<file path="src/rtl/idecode_stage_if.sv">
// rtl/idecode_stage_if.sv - instruction in / decoded-entry out handshake bundle
interface idecode_stage_if #(
    parameter int INSTR_W = 16,
    parameter int OPC_W   = 4,
    parameter int FLD_W   = 6
);
    logic               in_valid;
    logic               in_ready;
    logic [INSTR_W-1:0] in_instr;
    logic               out_valid;
    logic               out_ready;
    logic [OPC_W-1:0]   out_opcode;
    logic [FLD_W-1:0]   out_a;
    logic [FLD_W-1:0]   out_b;
    logic [3:0]         out_class;
    logic               out_illegal;
    logic               out_raw;

    modport master (
        output in_valid, in_instr, out_ready,
        input  in_ready, out_valid, out_opcode, out_a, out_b, out_class, out_illegal, out_raw
    );

    modport slave (
        input  in_valid, in_instr, out_ready,
        output in_ready, out_valid, out_opcode, out_a, out_b, out_class, out_illegal, out_raw
    );
endinterface

</file>
<file path="src/rtl/idecode_stage.sv">
// rtl/idecode_stage.sv - registered instruction decoder with RAW flagging and a small result FIFO
module idecode_stage #(
    parameter int INSTR_W = 16,
    parameter int OPC_W   = 4,
    parameter int FLD_W   = 6,
    parameter int DEPTH   = 2,
    parameter int CNT_W   = 16
) (
    input  logic             clk,
    input  logic             rst_n,
    input  logic             flush,
    idecode_stage_if.slave   bus,
    output logic [CNT_W-1:0] instr_count,
    output logic [CNT_W-1:0] illegal_count
);
    localparam int PTR_W = $clog2(DEPTH);
    localparam int OCC_W = PTR_W + 1;

    typedef struct packed {
        logic [OPC_W-1:0] opcode;
        logic [FLD_W-1:0] a;
        logic [FLD_W-1:0] b;
        logic [3:0]       cls;
        logic             illegal;
        logic             raw;
    } entry_t;

    entry_t           mem [DEPTH];
    logic [PTR_W-1:0] rd_ptr;
    logic [PTR_W-1:0] wr_ptr;
    logic [OCC_W-1:0] count;
    logic [FLD_W-1:0] last_dst;
    logic             last_wr_valid;

    logic [OPC_W-1:0] opc;
    logic [FLD_W-1:0] fa;
    logic [FLD_W-1:0] fb;
    logic             writes;
    logic             reads_a;
    logic             reads_b;
    entry_t           dec;
    entry_t           head;
    logic             push;
    logic             pop;

    assign opc = bus.in_instr[INSTR_W-1 -: OPC_W];
    assign fa  = bus.in_instr[2*FLD_W-1:FLD_W];
    assign fb  = bus.in_instr[FLD_W-1:0];

    // Class bits are {MOV, IMM, MEM, ALU}; E/F decode as illegal with no register use
    always_comb begin
        dec         = '0;
        writes      = 1'b0;
        reads_a     = 1'b0;
        reads_b     = 1'b0;
        dec.opcode  = opc;
        dec.a       = fa;
        dec.b       = fb;
        case (int'(opc))
            1, 2, 3, 4, 5, 6, 7: begin dec.cls = 4'b0001; writes = 1'b1; reads_a = 1'b1; reads_b = 1'b1; end
            8, 9:                begin dec.cls = 4'b0100; writes = 1'b1; reads_a = 1'b1; end
            10:                  begin dec.cls = 4'b1000; writes = 1'b1; reads_b = 1'b1; end
            11:                  begin dec.cls = 4'b1000; writes = 1'b1; end
            12:                  begin dec.cls = 4'b0010; writes = 1'b1; reads_b = 1'b1; end
            13:                  begin dec.cls = 4'b0010; reads_a = 1'b1; reads_b = 1'b1; end
            14, 15:              dec.illegal = 1'b1;
            default:             ;
        endcase
        dec.raw = last_wr_valid && ((reads_a && fa == last_dst) || (reads_b && fb == last_dst));
    end

    assign bus.in_ready  = (count != OCC_W'(DEPTH));
    assign bus.out_valid = (count != '0);
    assign push = bus.in_valid && bus.in_ready;
    assign pop  = bus.out_valid && bus.out_ready;

    // Outputs are forced to zero while empty so stale slots never show
    assign head            = mem[rd_ptr];
    assign bus.out_opcode  = bus.out_valid ? head.opcode  : '0;
    assign bus.out_a       = bus.out_valid ? head.a       : '0;
    assign bus.out_b       = bus.out_valid ? head.b       : '0;
    assign bus.out_class   = bus.out_valid ? head.cls     : '0;
    assign bus.out_illegal = bus.out_valid ? head.illegal : 1'b0;
    assign bus.out_raw     = bus.out_valid ? head.raw     : 1'b0;

    always_ff @(posedge clk) begin
        if (push && !flush) begin
            mem[wr_ptr] <= dec;
        end
    end

    always_ff @(posedge clk or negedge rst_n) begin
        if (!rst_n) begin
            rd_ptr        <= '0;
            wr_ptr        <= '0;
            count         <= '0;
            last_dst      <= '0;
            last_wr_valid <= 1'b0;
            instr_count   <= '0;
            illegal_count <= '0;
        end else if (flush) begin
            rd_ptr        <= '0;
            wr_ptr        <= '0;
            count         <= '0;
            last_wr_valid <= 1'b0;
        end else begin
            if (push) begin
                wr_ptr        <= wr_ptr + 1'b1;
                last_dst      <= fa;
                last_wr_valid <= writes;
                if (instr_count != '1) begin
                    instr_count <= instr_count + 1'b1;
                end
                if (dec.illegal && illegal_count != '1) begin
                    illegal_count <= illegal_count + 1'b1;
                end
            end
            if (pop) begin
                rd_ptr <= rd_ptr + 1'b1;
            end
            case ({push, pop})
                2'b10:   count <= count + 1'b1;
                2'b01:   count <= count - 1'b1;
                default: count <= count;
            endcase
        end
    end
endmodule

</file>
<file path="src/flat_wrapper.sv">
// flat-port wrapper written by rule: the top's interface ports become plain ports
module idecode_stage_flat 
#(
    parameter int INSTR_W = 16,
    parameter int OPC_W   = 4,
    parameter int FLD_W   = 6,
    parameter int DEPTH   = 2,
    parameter int CNT_W   = 16
)
  (clk, rst_n, flush, instr_count, illegal_count, bus_in_valid, bus_in_instr, bus_out_ready, bus_in_ready, bus_out_valid, bus_out_opcode, bus_out_a, bus_out_b, bus_out_class, bus_out_illegal, bus_out_raw);
  idecode_stage_if #(.INSTR_W(INSTR_W), .OPC_W(OPC_W), .FLD_W(FLD_W)) bus_i ();
  input  logic clk;
  input  logic rst_n;
  input  logic flush;
  output logic [CNT_W-1:0] instr_count;
  output logic [CNT_W-1:0] illegal_count;
  input wire logic [$bits(bus_i.in_valid)-1:0] bus_in_valid;
  input wire logic [$bits(bus_i.in_instr)-1:0] bus_in_instr;
  input wire logic [$bits(bus_i.out_ready)-1:0] bus_out_ready;
  output wire logic [$bits(bus_i.in_ready)-1:0] bus_in_ready;
  output wire logic [$bits(bus_i.out_valid)-1:0] bus_out_valid;
  output wire logic [$bits(bus_i.out_opcode)-1:0] bus_out_opcode;
  output wire logic [$bits(bus_i.out_a)-1:0] bus_out_a;
  output wire logic [$bits(bus_i.out_b)-1:0] bus_out_b;
  output wire logic [$bits(bus_i.out_class)-1:0] bus_out_class;
  output wire logic [$bits(bus_i.out_illegal)-1:0] bus_out_illegal;
  output wire logic [$bits(bus_i.out_raw)-1:0] bus_out_raw;
  assign bus_i.in_valid = bus_in_valid;
  assign bus_i.in_instr = bus_in_instr;
  assign bus_i.out_ready = bus_out_ready;
  assign bus_in_ready = bus_i.in_ready;
  assign bus_out_valid = bus_i.out_valid;
  assign bus_out_opcode = bus_i.out_opcode;
  assign bus_out_a = bus_i.out_a;
  assign bus_out_b = bus_i.out_b;
  assign bus_out_class = bus_i.out_class;
  assign bus_out_illegal = bus_i.out_illegal;
  assign bus_out_raw = bus_i.out_raw;
  idecode_stage #(.INSTR_W(INSTR_W), .OPC_W(OPC_W), .FLD_W(FLD_W), .DEPTH(DEPTH), .CNT_W(CNT_W)) u_core (.clk(clk), .rst_n(rst_n), .flush(flush), .bus(bus_i), .instr_count(instr_count), .illegal_count(illegal_count));
endmodule
</file>
<file path="config.mk">
export PLATFORM = ihp-sg13g2
export DESIGN_NAME = idecode_stage_flat
export DESIGN_NICKNAME = d
export VERILOG_FILES = /design/src/rtl/idecode_stage_if.sv /design/src/rtl/idecode_stage.sv /design/src/flat_wrapper.sv
export SDC_FILE = /design/constraint.sdc
export NUM_CORES = 1
export LEC_CHECK = 0
export BUFFER_PORTS_ARGS = -buffer_cell sg13g2_buf_4
export CORE_MARGIN = 24
export CORE_UTILIZATION = 50
export CTS_CLUSTER_DIAMETER = 200
export CTS_CLUSTER_SIZE = 5
export DETAILED_ROUTE_END_ITERATION = 10
export PLACE_DENSITY = 0.84
export SKIP_CTS_REPAIR_TIMING = 1
export SYNTH_ARGS = -nofsm -noshare
export SYNTH_HDL_FRONTEND = slang
export SYNTH_SLANG_ARGS = --single-unit
</file>
<file path="constraint.sdc">
create_clock -name clk -period 1.4 [get_ports clk]
set_input_delay 0.42 -clock clk [delete_from_list [all_inputs] [get_ports clk]]
set_output_delay 0.42 -clock clk [all_outputs]
set_load 0.005 [all_outputs]
</file>
<file path="ihp-sg13g2_excerpts/config.mk">
# Excerpt of ihp-sg13g2/config.mk
# A value set with ?= is a default, which the design's own settings replace.
export DONT_USE_CELLS += \
sg13g2_lgcp_1 \
sg13g2_sighold \
sg13g2_slgcp_1 \
sg13g2_dfrbp_2
export IO_PLACER_V ?= Metal2
export IO_PLACER_H ?= Metal3
export CORE_MARGIN ?= 17.5
export PLACE_DENSITY ?= 0.65
export MIN_ROUTING_LAYER    ?= Metal2
export MAX_ROUTING_LAYER    ?= Metal5
</file>
<file path="ihp-sg13g2_excerpts/tech.lef">
# Excerpt of ihp-sg13g2/lef/sg13g2_tech.lef
LAYER Metal2
  TYPE ROUTING ;
  DIRECTION VERTICAL ;
  PITCH 0.48 ;
  WIDTH 0.20 ;
END Metal2
LAYER Metal3
  TYPE ROUTING ;
  DIRECTION HORIZONTAL ;
  PITCH 0.42 ;
  WIDTH 0.20 ;
END Metal3
LAYER Metal4
  TYPE ROUTING ;
  DIRECTION VERTICAL ;
  PITCH 0.48 ;
  WIDTH 0.20 ;
END Metal4
LAYER Metal5
  TYPE ROUTING ;
  DIRECTION HORIZONTAL ;
  PITCH 0.42 ;
  WIDTH 0.20 ;
END Metal5
# Excerpt of ihp-sg13g2/lef/sg13g2_stdcell.lef
SITE CoreSite
  CLASS CORE ;
  SIZE 0.48 BY 3.78 ;
END CoreSite
</file>
<file path="ihp-sg13g2_excerpts/setRC.tcl">
# Excerpt of ihp-sg13g2/setRC.tcl
# Resistance in kohm and capacitance in pF, per um of wire. Final timing uses extracted values instead.
set_layer_rc -layer Metal2 -resistance 2.53519E-03 -capacitance 1.69121E-04
set_layer_rc -layer Metal3 -resistance 1.54329E-03 -capacitance 1.82832E-04
set_layer_rc -layer Metal4 -resistance 6.31424E-04 -capacitance 1.66454E-04
set_layer_rc -layer Metal5 -resistance 6.84051E-04 -capacitance 8.57431E-05
set_wire_rc -signal -resistance 2.07259E-03 -capacitance 1.73072E-04
set_wire_rc -clock -resistance 2.48603E-03 -capacitance 1.44812E-04
</file>
<file path="ihp-sg13g2_excerpts/cells.lib">
/* Excerpt of the cell library that the flow read, with its values unchanged. It holds, for a
   selection of cell families, the type with the most total area after synthesis (run 1). It also
   covers part of the worst setup path after layout (run 1). Some of that path's arcs have their
   delay table, in full. Everything else is left out. */
/* ihp-sg13g2/lib/sg13g2_stdcell_typ_1p20V_25C.lib */
library (sg13g2_stdcell_typ_1p20V_25C) {
  delay_model : table_lookup;
  capacitive_load_unit (1,pf);
  leakage_power_unit : "1pW";
  time_unit : "1ns";
  voltage_unit : "1V";
  input_threshold_pct_fall : 50;
  input_threshold_pct_rise : 50;
  nom_temperature : 25;
  nom_voltage : 1.2;
  output_threshold_pct_fall : 50;
  output_threshold_pct_rise : 50;
  slew_lower_threshold_pct_fall : 20;
  slew_lower_threshold_pct_rise : 20;
  slew_upper_threshold_pct_fall : 80;
  slew_upper_threshold_pct_rise : 80;
  operating_conditions (sg13g2_stdcell_typ_1p20V_25C) {
    process : 1;
    temperature : 25;
    voltage : 1.2;
  }
  lu_table_template (TIMING_DELAY_7x7ds1) {
    variable_1 : input_net_transition;
    variable_2 : total_output_net_capacitance;
  }
  cell (sg13g2_a21oi_1) {
    area : 9.072;
    cell_leakage_power : 114.477;
    pin (Y) {
      direction : "output";
      function : "!((A1*A2)+B1)";
    }
    pin (A1) {
      direction : "input";
      capacitance : 0.00301392;
    }
    pin (A2) {
      direction : "input";
      capacitance : 0.00304949;
    }
    pin (B1) {
      direction : "input";
      capacitance : 0.00287829;
    }
  }
  cell (sg13g2_a21oi_2) {
    area : 14.5152;
    pin (Y) {
      direction : "output";
      function : "!((A1*A2)+B1)";
      timing () {
        related_pin : "A1";
        timing_sense : negative_unate;
        timing_type : combinational;
        cell_rise (TIMING_DELAY_7x7ds1) {
          index_1 ("0.0186, 0.0966, 0.174, 0.3294, 0.6408, 1.263, 2.5074");
          index_2 ("0.001, 0.0468, 0.078, 0.1296, 0.216, 0.36, 0.6");
          values ( \
            "0.0426892, 0.17852, 0.269002, 0.418546, 0.668609, 1.08553, 1.78121", \
            "0.0672979, 0.210893, 0.301835, 0.45173, 0.702437, 1.11971, 1.81559", \
            "0.0802396, 0.238021, 0.330107, 0.480263, 0.7311, 1.14825, 1.84389", \
            "0.0951889, 0.285704, 0.384, 0.537452, 0.789222, 1.20678, 1.90207", \
            "0.110399, 0.361723, 0.476112, 0.64425, 0.905577, 1.32634, 2.02224", \
            "0.124845, 0.46811, 0.612654, 0.813549, 1.10723, 1.55231, 2.25791", \
            "0.1438, 0.608124, 0.804323, 1.06648, 1.4228, 1.93615, 2.69882" \
          );
        }
      }
    }
    pin (A1) {
      direction : "input";
      capacitance : 0.00581304;
    }
    pin (A2) {
      direction : "input";
      capacitance : 0.00608028;
    }
    pin (B1) {
      direction : "input";
      capacitance : 0.00564011;
    }
  }
  cell (sg13g2_buf_8) {
    area : 23.5872;
    pin (X) {
      direction : "output";
      function : "A";
      timing () {
        related_pin : "A";
        timing_sense : positive_unate;
        timing_type : combinational;
        cell_fall (TIMING_DELAY_7x7ds1) {
          index_1 ("0.0186, 0.0966, 0.174, 0.3294, 0.6408, 1.263, 2.5074");
          index_2 ("0.001, 0.1872, 0.312, 0.5184, 0.864, 1.44, 2.4");
          values ( \
            "0.0630408, 0.128584, 0.164302, 0.222447, 0.319423, 0.480942, 0.749679", \
            "0.100198, 0.166951, 0.202729, 0.260967, 0.357986, 0.519298, 0.787991", \
            "0.124937, 0.193854, 0.229647, 0.287936, 0.384826, 0.546217, 0.814808", \
            "0.160674, 0.234479, 0.270332, 0.328381, 0.425315, 0.58644, 0.855168", \
            "0.209615, 0.292884, 0.329405, 0.386781, 0.483137, 0.643491, 0.912004", \
            "0.270826, 0.368124, 0.405768, 0.465241, 0.5607, 0.720198, 0.98756", \
            "0.347584, 0.465706, 0.509064, 0.569767, 0.666411, 0.82741, 1.09411" \
          );
        }
      }
    }
    pin (A) {
      direction : "input";
      capacitance : 0.00856578;
    }
  }
  cell (sg13g2_dfrbpq_1) {
    area : 48.9888;
    cell_leakage_power : 510.516;
    pin (Q) {
      direction : "output";
      function : "IQ";
    }
    pin (CLK) {
      direction : "input";
      capacitance : 0.00276968;
    }
    pin (D) {
      direction : "input";
      capacitance : 0.00141962;
    }
    pin (RESET_B) {
      direction : "input";
      capacitance : 0.00508666;
    }
    ff (IQ,IQN) {
      clear : "RESET_B'";
      clocked_on : "CLK";
      next_state : "D";
    }
  }
  cell (sg13g2_mux2_1) {
    area : 18.144;
    cell_leakage_power : 246.339;
    pin (X) {
      direction : "output";
      function : "(!S*A0)+(S*A1)";
    }
    pin (A0) {
      direction : "input";
      capacitance : 0.00278055;
    }
    pin (A1) {
      direction : "input";
      capacitance : 0.00288461;
    }
    pin (S) {
      direction : "input";
      capacitance : 0.00505031;
    }
  }
}
</file>
# Cells and area after synthesis (run 1), for the excerpt's cell types
[synth_cells_by_type]
columns = ["lib_cell", "count", "area_um2"]
rows = [
  ["dfrbpq_1", 87, 4262.0],
  ["mux2_1", 52, 943.5],
  ["a21oi_1", 41, 372.0],
  ["buf_8", 3, 70.8],
  ["other types (28)", 248, 2429.5],
  ["all cells", 431, 8077.7],
]

# Slew, load and delay along the final worst setup path (run 1)
# Loads are pin plus wire capacitance. Wire resistance can move a delay away from a plain table lookup.
[layout_path_start]
path_kind = "reg2out"
launch_clock_arrival_ns = 0.3326
[layout_arcs]
columns = ["lib_cell", "pins", "edges", "wire_delay_in_ns", "input_transition_ns", "fanout", "load_pF", "cell_delay_ns", "out_arrival_ns"]
rows = [
  ["dfrbpq_2", "CLK->Q", "rise->fall", 0.0000, 0.0346, 5, 0.0309, 0.2147, 0.5473],
  ["buf_8", "A->X", "fall->fall", 0.0008, 0.0600, 7, 0.0550, 0.1015, 0.6496],
  ["buf_8", "A->X", "fall->fall", 0.0011, 0.0359, 7, 0.0334, 0.0826, 0.7333],
  ["nand2b_1", "A_N->Y", "fall->fall", 0.0005, 0.0277, 1, 0.0076, 0.0946, 0.8283],
  ["a21oi_2", "A1->Y", "fall->rise", 0.0000, 0.0592, 1, 0.0112, 0.0866, 0.9150],
  ["buf_8", "A->X", "rise->rise", 0.0001, 0.0745, 1, 0.0083, 0.0858, 1.0009],
]
[layout_capture]
t_arrival_ns = 1.0011
required_ns = 0.9800
path_slack_ns = -0.0211

==> out/results.ini, run 1 <==
[pwr]
p_leak_nw = 388
power.density_nw_per_um2 = 636
ir_drop_mv = 9.41

[detailed_routing]
num_vias = 3538
drt_pass1_iterations = 4
antenna_left = 0
wl_metal2_mm = 8.86
dr_wl_metal4_um = 340
wl_mm = 15.7
dr.first_iter.drc_count = 225
wl_per_cell_um = 25.8
drc = 0
wl_metal3_mm = 6.44
via_per_inst = 5.84

[die]
die_x_um = 175
num_rows = 32
taps = 0
initial_core_util_pct = 52.7
core_area_um2 = 15300
ios = 77
design.die.area_um2 = 30700
die_h_um = 175

[grt]
grt_use_total_pct = 6.91
grt_max_degree = 17
gr-total-overflow = 0
grt_pass1_vias = 3692
grt_pass1_wl_mm = 24.6
antenna_found_initial = 0

[worst_setup_path]
critPathBufInv = 3
critPathLaunchType = register
slowest_stage = dfrbpq_2
worstSetupPathType = register to output port
cp_top_family = buffers and inverters
critPathCaptureType = output port
max_stage_delay_ns = 0.21
path_max_fanout = 7
worst_ep_arrival_time_ns = 1.00
critPathRequiredTime_ns = 0.98
crit_chain = buf_8, buf_8, nand2b_1, a21oi_2, buf_8
crit_top_cell = buf_8

[finish]
drive_gt1_share_pct = 26.2
synthToLayoutAreaGrowth_pct = 30.3
fin_nets = 620
antenna_cells = 0
fin_area_um2 = 10500
utilization_pct = 68.7

[timing]
fin_crit_sh_pct = 102
tightest_slew_ns = 0.303
setup_slack_ns = -0.0211
report.final.slew_viol_count = 0
final-hold-violation-count = 0
rsz0062_at_grt = true
fin_crit_ns = 1.42
max_freq_mhz = 704
setup-violations-final = 8
relSlewSlack_pct = 87.9
drv_fanout = 1
finClkSkew_ns = 0.00400

[worst_hold_path]
hold_class = input pin to register

[clock_tree]
h-tree-depth = 4
path_clk_slew_ns = 0.03
clock_latency_ns = 0.33
cts_tree = built
cts_made_buffers = 17
clock-root-buffer = buf_4
clock_path_buffers = 2
clkSinkCount = 87

[logic_synthesis]
avgSynthCellArea_um2 = 18.7
ys_warn_count = 1
synthDistinctLibCells = 32
synth_seq_area_share_pct = 52.8
syn-cell-area_um2 = 8080
synth_cells = 431
ys_seq_elements = 87

[placement]
place_ws_ns = -0.0358
dp.final_hpwl_mm = 12.5
gp_congestion = 0.523
io_buffers = 76
dpl-instance-area_um2 = 9710

[outcome]
outcome = complete, but fails checks
violations = fanout limit, setup timing

[job]
maxCapViolCount = 0

==> cell type report <==
type	count	area, µm²
fill	685	4800
sequential	87	4270
multi-input combinational	300	3540
timing repair buffer	134	1860
clock buffer	17	392
tie	44	319
inverter	15	94.3
clock inverter	9	49.0
==> layer usage <==
layer   share of wire, %  vias to the layer above  GRT usage (%)
Metal1                 -                     1859              -
Metal2                57                     1605           18.2
Metal3                41                       72           10.3
Metal4               2.2                        2              0
Metal5             0.083                        -              0
==> power by group <==
part	internal, mW	total [mW]	switching, mW
clock	0.880	1.51	0.633
combinational	0.623	1.03	0.411
sequential	3.92	4.15	0.236
==> placed cells by master, fill, tap and decap left out, drive strengths merged, types with 3 or more instances in the layout <==
cell      n
xor2     19
o21ai    13
nand4    11
a21o      3
a21oi    41
inv      24
nand2    44
nand2b   31
mux2     52
nor3     15
or3       7
nor2b     3
and2     11
nand3    14
buf     151
xnor2     5
nor4     13
nor2     10
tiehi    44
dfrbpq   87
==> cells in the mapped netlist (all sizes together) <==
master  number  share of area [%]
dfrbpq      87                 53
mux2        52                 12
nand2       44                4.0
a21oi       41                4.6
nand2b      31                3.5
buf         28                3.6
xor2        19                3.4
inv         15                1.2
nor3        15                2.0
nand3       14                1.6
nor4        13                2.4
o21ai       13                1.5
and2        11                1.2
nand4       11                1.5
nor2        10               0.90
or3          7                1.1
xnor2        5               0.90
a21o         3               0.47
nor2b        3               0.43
and3         2               0.31
nand3b       2               0.31
or2          2               0.22
a221oi       1               0.18
and4         1               0.18
tiehi        1              0.090
==> kinds of logic (layout without fill, tap and decap cells) <==
kind of cell	Yosys count	in the layout	synth area share, %
compound gates	58	58	6.72
buf+inv	43	175	4.78
mux	52	52	11.7
xor+xnor	24	24	4.31
simple gates	166	166	19.7
flops	87	87	52.8
other cells	1	44	0.0898
==> registers in the layout (all words and copies together), names as in the netlist <==
signal and cells:
u_core.count 2, u_core.illegal_count 16, u_core.instr_count 16, u_core.last_dst 6, u_core.last_wr_valid 1, u_core.mem 44
u_core.rd_ptr 1, u_core.wr_ptr 1
==> per-stage QoR <==
| step | hold slack [ns] | total power [mW] | instances | setup TNS, ns |
|---|---|---|---|---|
| global placement | 0.273 | 5.04 | 570 | 0 |
| floorplan | 0.263 | 4.60 | 474 | 0 |
| CTS | 0.232 | 6.63 | 596 | -2.86 |
| finish | 0.244 | 6.70 | 606 | -0.0887 |
| global route | 0.202 | 6.98 | 606 | -1.99 |
| detailed placement | 0.288 | 5.11 | 570 | -0.0441 |
==> final timing paths <==
path / startpoint / endpoint / slack, ns / cells past startpoint
worst min register to register: u_core.illegal_count[13] / u_core.illegal_count[13] / 0.30 / 1
worst min-delay path: flush / u_core.count[1] / 0.24 / 2
min in group asynchronous: rst_n / u_core.illegal_count[0] / 0.29 / 1
worst max-delay path: u_core.rd_ptr / bus_out_b[2] / -0.02 / 5
max in group asynchronous: rst_n / u_core.illegal_count[14] / 0.73 / 3
worst max register to register: u_core.instr_count[0] / u_core.instr_count[8] / 0.18 / 5
Note: power is estimated with default switching activity, not from simulation.
==> inputs of run 2 (changes only) <==
--- a/config.mk
+++ b/config.mk
@@ -8,6 +8,7 @@
 export BUFFER_PORTS_ARGS = -buffer_cell sg13g2_buf_4
 export CORE_MARGIN = 24
 export CORE_UTILIZATION = 50
+export CTS_BUF_LIST = sg13g2_buf_4
 export CTS_CLUSTER_DIAMETER = 200
 export CTS_CLUSTER_SIZE = 5
 export DETAILED_ROUTE_END_ITERATION = 10
==> out/results.ini, run 2 (same netlist as run 1, synthesis figures left out) <==
[clock_tree]
cts_tree = built  ; unchanged
path_clk_slew_ns = 0.05  ; was 0.03 ns
cts_made_buffers = 17  ; unchanged
clock-root-buffer = buf_4  ; unchanged
clock_path_buffers = 2  ; unchanged
clkSinkCount = 87  ; unchanged
clock_latency_ns = 0.29  ; was 0.33 ns
h-tree-depth = 4  ; unchanged

[finish]
drive_gt1_share_pct = 25.2  ; was 26.2%
final_common_cell = buf_4  ; was dfrbpq_1
layout_common_cells = 93 x buf_4, 84 x dfrbpq_1, 52 x mux2_1  ; was 84 x dfrbpq_1, 76 x buf_4, 52 x mux2_1
antenna_cells = 0  ; unchanged
top_regs = u_core.mem (44), u_core.illegal_count (16), u_core.instr_count (16)  ; unchanged
fin_nets = 614  ; was 620
synthToLayoutAreaGrowth_pct = 27.2  ; was 30.3%
top_register = u_core.mem  ; unchanged
largest_reg_flops = 44  ; unchanged
fin_area_um2 = 10300  ; was 10500 µm²

[die]
die_h_um = 175  ; unchanged
num_rows = 32  ; unchanged
initial_core_util_pct = 52.7  ; unchanged
design.die.area_um2 = 30700  ; unchanged
taps = 0  ; unchanged
die_x_um = 175  ; unchanged
ios = 77  ; unchanged
core_area_um2 = 15300  ; unchanged

[timing]
hold_ws_ns = 0.284  ; was 0.244 ns
fin_crit_ns = 1.38  ; was 1.42 ns
drv_fanout = 1  ; unchanged
fin_crit_sh_pct = 98.6  ; was 102%
tightest_slew_ns = 0.310  ; was 0.303 ns
finClkSkew_ns = 0.00775  ; was 0.00400 ns
fin_tns_setup_ns = 0  ; was -0.0887 ns
setup-violations-final = 0  ; was 8
final-hold-violation-count = 0  ; unchanged
relSlewSlack_pct = 87.6  ; was 87.9%
report.final.slew_viol_count = 0  ; unchanged
max_freq_mhz = 724  ; was 704 MHz
rsz0062_at_grt = true  ; unchanged

[worst_hold_path]
hold_class = input pin to register  ; unchanged
min_from = flush  ; unchanged

[placement]
dpl-instance-area_um2 = 9710  ; unchanged
gp_congestion = 0.523  ; unchanged
io_buffers = 76  ; unchanged
dp.final_hpwl_mm = 12.5  ; unchanged

[detailed_routing]
num_vias = 3475  ; was 3538
drc = 0  ; unchanged
wl_mm = 15.6  ; was 15.7 mm
drt_pass1_iterations = 6  ; was 4
via_per_inst = 5.79  ; was 5.84
antenna_left = 0  ; unchanged
dr.first_iter.drc_count = 201  ; was 225
wl_per_cell_um = 26.1  ; was 25.8 µm

[grt]
grt_use_total_pct = 6.96  ; was 6.91%
grt_pass1_vias = 3674  ; was 3692
grt_max_degree = 17  ; unchanged
antenna_found_initial = 0  ; unchanged
grt_pass1_wl_mm = 24.7  ; was 24.6 mm
gr-total-overflow = 0  ; unchanged

[worst_setup_path]
r2r_start = u_core.instr_count[1]  ; was u_core.instr_count[0]
critPathCaptureType = output port  ; unchanged
critPathLaunchType = register  ; unchanged
crit_path_start = u_core.rd_ptr  ; unchanged
worst_ep_arrival_time_ns = 0.96  ; was 1.00 ns
worstSetupPathType = register to output port  ; unchanged
path_max_fanout = 7  ; unchanged
critPathRequiredTime_ns = 0.98  ; about the same

[job]
maxCapViolCount = 0  ; unchanged

[pwr]
fin_total_pwr_mw = 6.17  ; was 6.70 mW
p_leak_nw = 394  ; was 388 nW
power.density_nw_per_um2 = 600  ; was 636 nW/µm²
ir_drop_mv = 11.1  ; was 9.41 mV

[outcome]
outcome = complete, but fails checks  ; unchanged
violations = fanout limit  ; was fanout limit, setup timing

## run 2: layout make-up
type | instances | area (µm²)
clock buffer | 17 | 247
clock inverter | 9 | 49.0
fill | 706 | 5060
inverter | 15 | 94.3
multi-input combinational | 300 | 3520
sequential | 87 | 4270
tie | 44 | 319
timing repair buffer | 128 | 1780
## run 2: power breakdown
group / total [mW] / switching [mW] / internal (mW)
registers: 4.14 / 0.231 / 3.91
logic: 1.01 / 0.401 / 0.607
clock network: 1.02 / 0.560 / 0.462
## run 2: worst paths after layout
path | endpoint | slack [ns] | depth (start not counted)
setup / recovery | bus_out_b[2] | 0.02 | 5
hold / removal | u_core.count[1] | 0.28 | 2
setup reg to reg | u_core.instr_count[14] | 0.18 | 4
hold reg to reg | u_core.illegal_count[13] | 0.30 | 1
max in group asynchronous | u_core.illegal_count[14] | 0.69 | 3
min in group asynchronous | u_core.illegal_count[0] | 0.33 | 1
## run 2: per-stage QoR
stage               std cells  utilization (%)  setup WS (ns)
floorplan                 474                -         0.0335
finish                    600             67.0         0.0195
global route              600             67.0        -0.0797
CTS                       596             65.3         -0.159
detailed placement        570             63.4        -0.0358
global placement          570             63.4         0.0163
## run 2: layer usage
metal / wire (µm) / up-vias / track usage (%) / part of all wire (%)
Metal1: - / 1841 / - / -
Metal2: 8910 / 1562 / 18.1 / 57
Metal3: 6400 / 70 / 10.5 / 41
Metal4: 320 / 2 / 0.0144 / 2.0
Metal5: 12 / - / 0 / 0.077
## run 2: critical path, stage by stage (launching register included)
cell,delay (ns)
dfrbpq_2,0.22
buf_8,0.10
buf_8,0.08
nand2b_1,0.10
a21oi_2,0.09
buf_8,0.09
